### config.mk
export PLATFORM = ihp-sg13g2
export DESIGN_NAME = uart_rx_async
export DESIGN_NICKNAME = d
export VERILOG_FILES = /design/src/rtl/uart_rx_async.sv
export SDC_FILE = /design/constraint.sdc
export NUM_CORES = 1
export LEC_CHECK = 0
export BUFFER_PORTS_ARGS = -buffer_cell sg13g2_buf_1
export CAP_MARGIN = 40
export CORE_UTILIZATION = 65
export DETAILED_ROUTE_END_ITERATION = 6
export PLACE_DENSITY = 0.86
export SLEW_MARGIN = 5
export SYNTH_ARGS = -nofsm -noshare
export SYNTH_HDL_FRONTEND = slang
export SYNTH_SLANG_ARGS = --single-unit
export TNS_END_PERCENT = 50
### constraint.sdc
create_clock -name clk -period 3.85 [get_ports clk]
set_input_delay 0.77 -clock clk [delete_from_list [all_inputs] [get_ports clk]]
set_output_delay 0.77 -clock clk [all_outputs]
set_load 0.005 [all_outputs]
### src/rtl/uart_rx_async.sv
// Async UART receiver: 16x-oversampled, majority-of-three bit recovery, 2-entry RCREG FIFO with per-entry FERR.
// Latency: push on the stop bit's 10th tick (rcif one clk later); a full FIFO without a same-cycle pop drops the frame and sets sticky oerr.
module uart_rx_async (
    input  logic       clk,
    input  logic       rst,
    input  logic       spen,
    input  logic       cren,
    input  logic       rx9,
    input  logic       rx16_tick,
    input  logic       rx_pin,
    input  logic       rcreg_rd_en,
    output logic [7:0] rcreg_out,
    output logic       rx9d,
    output logic       ferr,
    output logic       rcif,
    output logic       oerr
);

    typedef enum logic [1:0] {IDLE, START, DATA, STOP} state_t;

    typedef struct packed {
        logic       ferr;
        logic       rx9d;
        logic [7:0] dat;
    } entry_t;

    logic [1:0] sync_q;
    logic       rxs;

    state_t     state_q, state_d;
    logic [3:0] cnt_q, cnt_d;
    logic [3:0] bit_idx_q, bit_idx_d;
    logic [8:0] shreg_q, shreg_d;
    logic       s7_q, s7_d, s8_q, s8_d, maj_q, maj_d;
    logic       frame9_q, frame9_d;
    logic       maj_live, run, push;
    entry_t     push_ent;

    entry_t     fifo_q [2];
    entry_t     head;
    logic [1:0] count_q, fill;
    logic       pop_eff, push_ok, overrun, wr_idx, oerr_q;

    always_ff @(posedge clk or posedge rst) begin
        if (rst) sync_q <= 2'b11;
        else     sync_q <= {sync_q[0], rx_pin};
    end
    assign rxs = sync_q[1];

    assign run      = spen && cren && !oerr_q;
    assign maj_live = (s7_q & s8_q) | (s7_q & rxs) | (s8_q & rxs);

    always_ff @(posedge clk or posedge rst) begin
        if (rst) begin
            state_q   <= IDLE;
            cnt_q     <= '0;
            bit_idx_q <= '0;
            shreg_q   <= '0;
            s7_q      <= 1'b0;
            s8_q      <= 1'b0;
            maj_q     <= 1'b0;
            frame9_q  <= 1'b0;
        end else begin
            state_q   <= state_d;
            cnt_q     <= cnt_d;
            bit_idx_q <= bit_idx_d;
            shreg_q   <= shreg_d;
            s7_q      <= s7_d;
            s8_q      <= s8_d;
            maj_q     <= maj_d;
            frame9_q  <= frame9_d;
        end
    end

    always_comb begin
        state_d   = state_q;
        cnt_d     = cnt_q;
        bit_idx_d = bit_idx_q;
        shreg_d   = shreg_q;
        s7_d      = s7_q;
        s8_d      = s8_q;
        maj_d     = maj_q;
        frame9_d  = frame9_q;
        push      = 1'b0;
        push_ent  = '0;
        if (!run) begin
            state_d   = IDLE;
            cnt_d     = '0;
            bit_idx_d = '0;
            shreg_d   = '0;
        end else if (rx16_tick) begin
            cnt_d = cnt_q + 4'd1;
            if (cnt_q == 4'd7) s7_d = rxs;
            if (cnt_q == 4'd8) s8_d = rxs;
            if (cnt_q == 4'd9) maj_d = maj_live;
            unique case (state_q)
                IDLE: begin
                    cnt_d = '0;
                    if (!rxs) begin
                        state_d   = START;
                        cnt_d     = 4'd1;
                        bit_idx_d = '0;
                        shreg_d   = '0;
                        frame9_d  = rx9;
                    end
                end
                START: begin
                    if (cnt_q == 4'd15) begin
                        state_d   = maj_q ? IDLE : DATA;
                        bit_idx_d = '0;
                    end
                end
                DATA: begin
                    if (cnt_q == 4'd15) begin
                        shreg_d[bit_idx_q] = maj_q;
                        if (bit_idx_q == (frame9_q ? 4'd8 : 4'd7)) state_d = STOP;
                        else bit_idx_d = bit_idx_q + 4'd1;
                    end
                end
                STOP: begin
                    // Leave at sample 9 so a start edge in the stop-bit tail is not missed.
                    if (cnt_q == 4'd9) begin
                        push          = 1'b1;
                        push_ent.ferr = ~maj_live;
                        push_ent.rx9d = frame9_q & shreg_q[8];
                        push_ent.dat  = shreg_q[7:0];
                        state_d       = IDLE;
                        cnt_d         = '0;
                    end
                end
                default: begin
                    state_d = IDLE;
                    cnt_d   = '0;
                end
            endcase
        end
    end

    assign pop_eff = rcreg_rd_en && (count_q != 2'd0);
    assign push_ok = push && ((count_q != 2'd2) || pop_eff);
    assign overrun = push && (count_q == 2'd2) && !pop_eff;
    assign fill    = count_q - {1'b0, pop_eff};
    assign wr_idx  = (fill == 2'd1);

    always_ff @(posedge clk or posedge rst) begin
        if (rst) begin
            count_q   <= '0;
            fifo_q[0] <= '0;
            fifo_q[1] <= '0;
            oerr_q    <= 1'b0;
        end else if (!spen) begin
            count_q   <= '0;
            fifo_q[0] <= '0;
            fifo_q[1] <= '0;
            oerr_q    <= 1'b0;
        end else begin
            if (pop_eff) fifo_q[0] <= fifo_q[1];
            if (push_ok) fifo_q[wr_idx] <= push_ent;
            count_q <= count_q - {1'b0, pop_eff} + {1'b0, push_ok};
            if (!cren)        oerr_q <= 1'b0;
            else if (overrun) oerr_q <= 1'b1;
        end
    end

    assign head      = (count_q != 2'd0) ? fifo_q[0] : '0;
    assign rcreg_out = head.dat;
    assign rx9d      = head.rx9d;
    assign ferr      = head.ferr;
    assign rcif      = (count_q != 2'd0);
    assign oerr      = oerr_q;

endmodule

==> impl_metrics.json, run 1 <==
{
  "synthCells": 309,
  "final_core_util_pct": 72.6,
  "slew_headroom_pct": 87.5,
  "drc": 0,
  "wl_metal3_mm": 3.13,
  "cts_made_buffers": 9,
  "ctsHoldBuffers": 0,
  "grt_pass1_wl_mm": 13.0,
  "die_h_um": 122,
  "fillers": 335,
  "synthTopCellsByCount": "48 x dfrbpq_1, 34 x o21ai_1, 30 x nor2b_1",
  "wire_per_inst_um": 21.8,
  "post-place-ws_ps": 1710,
  "area_growth_pct": 5.67,
  "slew_violations": 0,
  "clock-sinks": 48,
  "reg2reg_depth": 6,
  "synth.most_common_cell": "dfrbpq_1",
  "finalCritPeriodShare_pct": 50.0,
  "synth-main-ff-cell": "dfrbpq_1",
  "syn-cell-area_um2": 4960,
  "hold_viol_final": 0,
  "synth_nets": 317,
  "yosys_warnings": 1,
  "clk_path_buf_depth": 2,
  "r2r_slack_ps": 2390,
  "gp_congestion": 0.449,
  "tns_ps": 0,
  "antenna_cells": 0,
  "dp_hpwl_mm": 6.01,
  "overflow": 0,
  "cts_setup_buffers": 0,
  "worstSetupStartpointType": "input port",
  "whs_endpoint": "sync_q[1]",
  "finalSetupViolCount": 0,
  "startpoint": "spen",
  "min_from": "sync_q[0]",
  "rows": 22,
  "period_minus_slack_ps": 1930,
  "fanout_violations": 0,
  "drtIter0Drc": 143,
  "vdd_drop_max_uv": 930,
  "ant_nets": 0,
  "final_cell_area_um2": 5240,
  "crit_type": "input port to register",
  "clk_pin_slew_ps": 50,
  "path_max_fanout": 8,
  "first_pass_iters": 4,
  "synth_top_area_share_pct": 47.4,
  "synth.avg_cell_area_um2": 16.1,
  "worst_hold_path_type": "register to register",
  "yosys-top-cells-area": "dfrbpq_1 47%, mux2_1 9.1%, o21ai_1 6.2%, nor2b_1 5.5%, nor2_1 3.7%",
  "clkLatencyLatePin_ps": 230,
  "synth.distinct_cells": 33,
  "holdWs_ps": 215,
  "setup_ws_ps": 1920,
  "wl_metal2_mm": 4.16,
  "ys_seq_area_share_pct": 47.4,
  "drive_gt1_share_pct": 5.78,
  "htree_levels": 3,
  "ys_seq_elements": 48,
  "cellLeakagePower_uw": 0.149,
  "viasPerCell": 6.35,
  "clock_skew_ps": 9.61,
  "cts_resized": 0,
  "metal4_length_um": 265,
  "powerDensity_nw_per_um2": 171,
  "status": "complete, no violations",
  "grt_usage_pct": 7.68,
  "nets": 356,
  "top_level_ports": 20,
  "root_buffer": "buf_4",
  "critPathCaptureType": "register",
  "placed_cell_area_um2": 5110,
  "r2r_end": "fifo_q[1]",
  "die_area_um2": 15000,
  "grt_max_degree": 9,
  "hold_depth": 0,
  "core_um2": 7220,
  "rsz0062_at_grt": "no",
  "yosysTopAreaCell": "dfrbpq_1",
  "max_freq_mhz": 519,
  "start_util_pct": 68.7,
  "die_w_um": 122,
  "port_buffers": 19,
  "drv_cap": 0,
  "cp_data_arrival_time_ps": 2030,
  "tightest_slew_ps": 314,
  "r2r-start": "oerr",
  "cp.required_ps": 3960,
  "taps": 0,
  "vias": 2198,
  "grt_pass1_vias": 2239,
  "tritoncts": "done",
  "antenna_found_initial": 0,
  "wl_mm": 7.56
}
## final cells by class
cell class                 count  area (um2)  area share (%)
clock buffer                   9         131            2.49
timing repair buffer          43         312            5.95
sequential                    48        2350            44.8
inverter                      14        88.9            1.70
multi-input combinational    232        2360            45.0
## sequential cells by signal, summed over array words and instances, names as in the netlist
register and flops:
fifo_q 20, shreg_q 9, bit_idx_q 4, cnt_q 4, count_q 2, state_q 2
sync_q 2, frame9_q 1, maj_q 1, oerr 1, s7_q 1, s8_q 1
## placed cells by master, fill, tap and decap left out, types with 2 or more instances in the layout
| cell type | netlist | final |
|---|---|---|
| nand2b_2 | 2 | 2 |
| nor2b_1 | 30 | 30 |
| inv_1 | 13 | 13 |
| a221oi_1 | 2 | 2 |
| mux2_1 | 25 | 25 |
| o21ai_1 | 34 | 34 |
| or2_1 | 5 | 5 |
| and2_1 | 14 | 14 |
| nor4_1 | 4 | 4 |
| nor2_1 | 25 | 25 |
| buf_4 | 2 | 9 |
| nand2_1 | 19 | 19 |
| a21oi_1 | 19 | 19 |
| a22oi_1 | 4 | 4 |
| buf_1 | 8 | 43 |
| nand2b_1 | 10 | 10 |
| nor3_1 | 14 | 14 |
| nand2_2 | 3 | 3 |
| a21o_1 | 3 | 3 |
| nand3_1 | 6 | 6 |
| nand4_1 | 4 | 4 |
| dfrbpq_1 | 48 | 48 |
| or4_1 | 2 | 2 |
## kinds of logic after synthesis
family                 Yosys count  share of synthesized area (%)
multiplexers                    25                           9.14
AND/OR/NAND/NOR                145                           26.5
AO/OA/AOI/OAI                   62                           11.9
flip-flops                      48                           47.4
buffers and inverters           29                           5.05
## how the worst max path moves through the flow
stage / to / depth (start not counted)
floorplan: bit_idx_q[0] / 1
global placement: fifo_q[5] / 7
detailed placement: fifo_q[1] / 7
CTS: fifo_q[1] / 7
global route: fifo_q[1] / 7
finish: fifo_q[1] / 7
## through the flow
stage	std cells	power, uW
2_1_floorplan	309	711
3_3_place_gp	337	719
4_1_cts	346	903
5_1_grt	346	926
3_5_place_dp	337	720
6_report	346	899
## worst max-delay path, stage by stage
cell      delay, ps
buf_1           120
nand3b_1        310
nor2_2          200
nand2_2         110
or2_1           160
buf_1           190
mux2_1          170
## power breakdown
| group | total (uW) | internal [uW] | switching [uW] |
|---|---|---|---|
| Clock | 187 | 85.9 | 101 |
| Sequential | 680 | 677 | 3.46 |
| Combinational | 31.2 | 9.57 | 21.6 |
| Total | 899 | 772 | 126 |
## metal layers
metal	share of wire [%]	global-route usage (%)	vias up
Metal1	-	-	1170
Metal2	55	20.5	977
Metal3	41	11.2	51
Metal4	3.5	0.128	0
Metal5	0	0	-
Note: power is estimated with default switching activity, not from simulation.
==> inputs of run 2 (changes only) <==
Settings changed: CORE_UTILIZATION 65 to 54, PLACE_DENSITY 0.86 to 0.75.
Clock period 3.85 ns to 1.65 ns, I/O delays scaled along.
==> run 2 against run 1 <==
  * Critical path depth decreased by 3
  * Sequential power is 130% higher
  * Flip-flop and latch count is the same
  * Hold slack worse by 15 ps
  * Wire length rose by 1.9%
  * Clock power grew 130%
  * Via count grew 0.18%
  * Worst setup slack got worse by 1600 ps
  * Largest cell class unchanged
==> impl_metrics.json, run 2 (same netlist as run 1, synthesis figures left out) <==
{
  "die_w_um": 131,
  "cts_setup_buffers": 0,
  "vias": 2202,
  "cts_made_buffers": 9,
  "rsz0062_at_grt": "no",
  "grt_usage_pct": 6.62,
  "clkLatencyLatePin_ps": 230,
  "fanout_violations": 0,
  "drc": 0,
  "tightest_slew_ps": 304,
  "slew_headroom_pct": 87.9,
  "finalSetupViolCount": 0,
  "layout_common_cells": "48 x dfrbpq_1, 44 x buf_1, 34 x o21ai_1",
  "final_cell_area_um2": 5300,
  "max_freq_mhz": 745,
  "reg2reg_depth": 6,
  "hold_depth": 0,
  "vdd_drop_max_uv": 3440,
  "top_level_ports": 20,
  "clock_skew_ps": 4.59,
  "finalCritPeriodShare_pct": 81.4,
  "top_regs": "fifo_q (20), shreg_q (9)",
  "overflow": 0,
  "drv_cap": 0,
  "grt_pass1_vias": 2254,
  "worstSetupStartpointType": "register",
  "die_area_um2": 17100,
  "clock-sinks": 48,
  "top_register": "fifo_q",
  "drtIter0Drc": 91,
  "crit_type": "register to output pin",
  "viasPerCell": 6.26,
  "rows": 24,
  "first_pass_iters": 4,
  "drive_gt1_share_pct": 7.10,
  "antenna_cells": 0,
  "ant_nets": 0,
  "slew_violations": 0,
  "cts_resized": 0,
  "placed_cell_area_um2": 5170,
  "cp.required_ps": 1320,
  "tns_ps": 0,
  "setup_ws_ps": 307,
  "wl_mm": 7.70,
  "final_common_cell": "dfrbpq_1",
  "status": "complete, no violations",
  "hold_viol_final": 0,
  "period_minus_slack_ps": 1340,
  "grt_pass1_wl_mm": 13.2,
  "ctsHoldBuffers": 0,
  "powerDensity_nw_per_um2": 395,
  "gp_congestion": 0.465,
  "critPathCaptureType": "output pin",
  "die_h_um": 131,
  "port_buffers": 19,
  "fillers": 483,
  "tritoncts": "done",
  "nets": 362,
  "post-place-ws_ps": 219,
  "cp_data_arrival_time_ps": 1010,
  "root_buffer": "buf_4",
  "area_growth_pct": 6.73,
  "htree_levels": 3,
  "core_um2": 8670,
  "wire_per_inst_um": 21.9,
  "dp_hpwl_mm": 6.17,
  "largest_reg_flops": 20,
  "start_util_pct": 57.3,
  "antenna_found_initial": 0,
  "grt_max_degree": 9,
  "taps": 0,
  "power_uw": 2090,
  "worst_hold_path_type": "register to register",
  "cellLeakagePower_uw": 0.226,
  "path_max_fanout": 8,
  "clk_path_buf_depth": 2,
  "clk_pin_slew_ps": 50
}
-- run 2: changes by cell type in the layout (fill, tap and decap cells not counted) --
cell and delta:
buf_1 +1, buf_2 +5
-- run 2: cell type report --
| class | count | area, um2 | area share (%) |
|---|---|---|---|
| repair buffers | 49 | 365 | 6.89 |
| flip-flops and latches | 48 | 2350 | 44.4 |
| multi-input cells | 232 | 2360 | 44.6 |
| clock buffers | 9 | 131 | 2.47 |
| inverters | 14 | 88.9 | 1.68 |
-- run 2: path summary, 6_finish.rpt --
| check | from | endpoint | slack [ps] |
|---|---|---|---|
| max | count_q[1] | rcreg_out[4] | 310 |
| min | sync_q[0] | sync_q[1] | 200 |
| max reg2reg | cnt_q[3] | fifo_q[10] | 320 |
| min reg2reg | sync_q[0] | sync_q[1] | 200 |
| max in group asynchronous | rst | bit_idx_q[1] | 800 |
| min in group asynchronous | rst | maj_q | 430 |
-- run 2: power breakdown --
part / internal (uW) / switching (uW)
logic: 24.8 / 49.6
clock network: 200 / 231
registers: 1580 / 8.42
total: 1800 / 289
-- run 2: metrics by stage --
stage                     utilization [%]  cells  hold WS, ps
after floorplan                         -    309          184
after global placement               59.6    343          188
after detailed placement             59.6    343          190
after CTS                            61.1    352          190
after global routing                 61.1    352          175
final                                61.1    352          201
-- run 2: routing by layer --
metal,vias up,wire [um],part of all wire [%],track usage (%)
Metal5,-,10,0.13,0
Metal4,2,209,2.7,0
Metal3,35,3260,42,9.68
Metal2,983,4220,55,17.9
Metal1,1182,-,-,-
-- run 2: critical path: stages (launching register included) --
cell and delay, ps:
dfrbpq_1 230, nor2_1 190, buf_1 210, nor2b_1 70, buf_1 80
==> inputs of run 3 (changes only) <==
Settings changed: ABC_AREA from default to 1, CORE_UTILIZATION 54 to 60, PLACE_DENSITY 0.75 to 0.8.
Clock period 1.65 ns to 1.4 ns, I/O delays scaled along.
==> run 3 against run 2 <==
  * Clock power is 21% higher
  * Worst setup slack got worse by 170 ps
  * Clock-buffer cell count unchanged
  * Power increased by 21%
  * Critical path depth increased by 5
  * Hold slack worse by 45 ps
  * Global-route usage rose by 0.17 points
  * Utilization is 6.9 points higher
  * Register-to-register slack lost 190 ps
  * Non-clock buffer count up 5
  * Via count up 6.7%
  * Cell count up 19%
==> impl_metrics.json, run 3 <==
{
  "clk_path_buf_depth": 2,
  "ys_seq_area_share_pct": 47.8,
  "grt_max_degree": 9,
  "r2r-start": "cnt_q[3]",
  "whs_endpoint": "sync_q[0]",
  "synth.avg_cell_area_um2": 13.4,
  "first_pass_iters": 4,
  "port_buffers": 19,
  "area_growth_pct": 8.56,
  "top_regs": "fifo_q (20), shreg_q (9)",
  "syn-cell-area_um2": 4920,
  "min_from": "rx_pin",
  "start_util_pct": 62.7,
  "tns_ps": 0,
  "yosysTopAreaCell": "dfrbpq_1",
  "htree_levels": 3,
  "yosys-top-cells-area": "dfrbpq_1 48%, nand2_1 13%, nor2_1 9.3%, nand3_1 6.8%, inv_1 4.5%",
  "drc": 0,
  "grt_usage_pct": 6.79,
  "layout_common_cells": "89 x nand2_1, 62 x nor2_1, 50 x buf_1",
  "cts_made_buffers": 9,
  "grt_pass1_vias": 2277,
  "fanout_violations": 0,
  "setup_ws_ps": 133,
  "synth_nets": 376,
  "rsz0062_at_grt": "no",
  "powerDensity_nw_per_um2": 474,
  "synth.most_common_cell": "nand2_1",
  "clock_skew_ps": 3.15,
  "critPathCaptureType": "register",
  "r2r_end": "fifo_q[12]",
  "synth.distinct_cells": 25,
  "max_freq_mhz": 789,
  "slew_violations": 0,
  "synthTopCellsByCount": "89 x nand2_1, 63 x nor2_1, 48 x dfrbpq_1",
  "finalCritPeriodShare_pct": 90.5,
  "dp_hpwl_mm": 5.74,
  "viasPerCell": 5.60,
  "nets": 430,
  "crit_chain": "inv_2, nor2_2, nand3b_1, nor2_2, nand3_1, buf_2, buf_1, nor2_1, nor2_1",
  "worstSetupStartpointType": "register",
  "clock-sinks": 48,
  "tritoncts": "done",
  "metal4_length_um": 149,
  "vdd_drop_max_uv": 4660,
  "ctsHoldBuffers": 0,
  "placed_cell_area_um2": 5150,
  "slew_headroom_pct": 90.5,
  "clk_pin_slew_ps": 50,
  "die_w_um": 126,
  "crit_family": "simple AND/OR/NAND/NOR gates",
  "wl_metal3_mm": 3.11,
  "synth-main-ff-cell": "dfrbpq_1",
  "vias": 2350,
  "critPathBufInv": 3,
  "tightest_slew_ps": 239,
  "clkLatencyLatePin_ps": 230,
  "crit_type": "register to register",
  "gp_congestion": 0.447,
  "wl_mm": 7.34,
  "synth_top_area_share_pct": 47.8,
  "drtIter0Drc": 149,
  "worst_hold_path_type": "input port to register",
  "die_h_um": 126,
  "ant_nets": 0,
  "taps": 0,
  "antenna_found_initial": 0,
  "path_max_fanout": 7,
  "post-place-ws_ps": 15.5,
  "overflow": 0,
  "fillers": 400,
  "drive_gt1_share_pct": 6.90,
  "ys_seq_elements": 48,
  "finalSetupViolCount": 0,
  "cpMaxStageDelayCell": "dfrbpq_1",
  "top_register": "fifo_q",
  "wire_per_inst_um": 17.5,
  "wl_metal2_mm": 4.08,
  "max_stage_delay_ps": 220,
  "reg2reg_depth": 9,
  "hold_depth": 2,
  "largest_reg_flops": 20,
  "top_level_ports": 20,
  "antenna_cells": 0,
  "grt_pass1_wl_mm": 12.4,
  "synthCells": 368,
  "rows": 23,
  "status": "complete, no violations",
  "period_minus_slack_ps": 1270,
  "cp.required_ps": 1510,
  "r2r_slack_ps": 130,
  "hold_viol_final": 0,
  "yosys_warnings": 1,
  "drv_cap": 0,
  "final_cell_area_um2": 5340,
  "cp_data_arrival_time_ps": 1380,
  "cellLeakagePower_uw": 0.178,
  "root_buffer": "buf_4",
  "core_um2": 7850,
  "final_common_cell": "nand2_1",
  "die_area_um2": 15800
}
## run 3: cell types whose count changed in the layout (fill, tap and decap cells not counted), sizes merged, moves of 3 or more
cell / change
or2: -6
and2: -12
mux2: -24
nand2: +72
a22oi: -3
o21ai: -19
nor3: -12
a21o: -3
nand3: +31
nor4: -5
inv: +29
buf: +5
nor2: +44
nor2b: -25
## run 3: layout make-up
| type | instances | area [um2] | area share, % |
|---|---|---|---|
| clock buffers | 9 | 131 | 2.45 |
| inverters | 43 | 241 | 4.52 |
| multi-input cells | 266 | 2200 | 41.2 |
| flip-flops and latches | 48 | 2350 | 44.1 |
| repair buffers | 54 | 414 | 7.75 |
## run 3: cell families (layout without fill, tap and decap cells)
kind of cell	count (synthesis)	count (layout)	share of synthesized area, %
buffers and inverters	54	106	7.49
AOI/OAI and AO/OA	36	36	6.68
DFF	48	48	47.8
xor gates and xnor gates	2	2	0.590
and+or+nand+nor	227	227	37.0
muxes	1	1	0.369
## run 3: where the power goes
group,switching [uW],internal (uW)
clock,285,236
sequential,10.7,1870
combinational,86.0,39.8
total,382,2150
## run 3: metrics by stage
step	utilization, %	std cells	hold slack [ps]	power, uW
floorplan	-	368	184	1990
CTS	67.3	413	154	2540
global placement	65.7	404	185	2030
detailed placement	65.7	404	202	2030
global route	68.0	420	142	2600
finish	68.0	420	155	2530
## run 3: repair_timing
| item | in CTS | in global routing |
|---|---|---|
| hold endpoints to repair | 0 | 0 |
| resized for setup | 0 | 2 |
| setup buffers | 0 | 7 |
| endpoints found under the setup margin | 0 | 10 |
## run 3: layer usage
metal / share of wire, % / track usage (%) / vias up
Metal3: 42 / 10.1 / 28
Metal2: 56 / 17.9 / 1023
Metal1: - / - / 1299
Metal4: 2.0 / 0.121 / 0
Metal5: 0 / 0 / -
## run 3: worst max path at each step
stage | startpoint | to | slack, ps | depth (start not counted)
2_1_floorplan | rst | bit_idx_q[0] | 70 | 1
3_3_place_gp | spen | fifo_q[11] | 110 | 10
3_5_place_dp | spen | fifo_q[12] | 20 | 10
4_1_cts | cnt_q[3] | fifo_q[11] | 30 | 9
5_1_grt | cnt_q[3] | fifo_q[11] | 20 | 9
6_report | cnt_q[3] | fifo_q[12] | 130 | 9
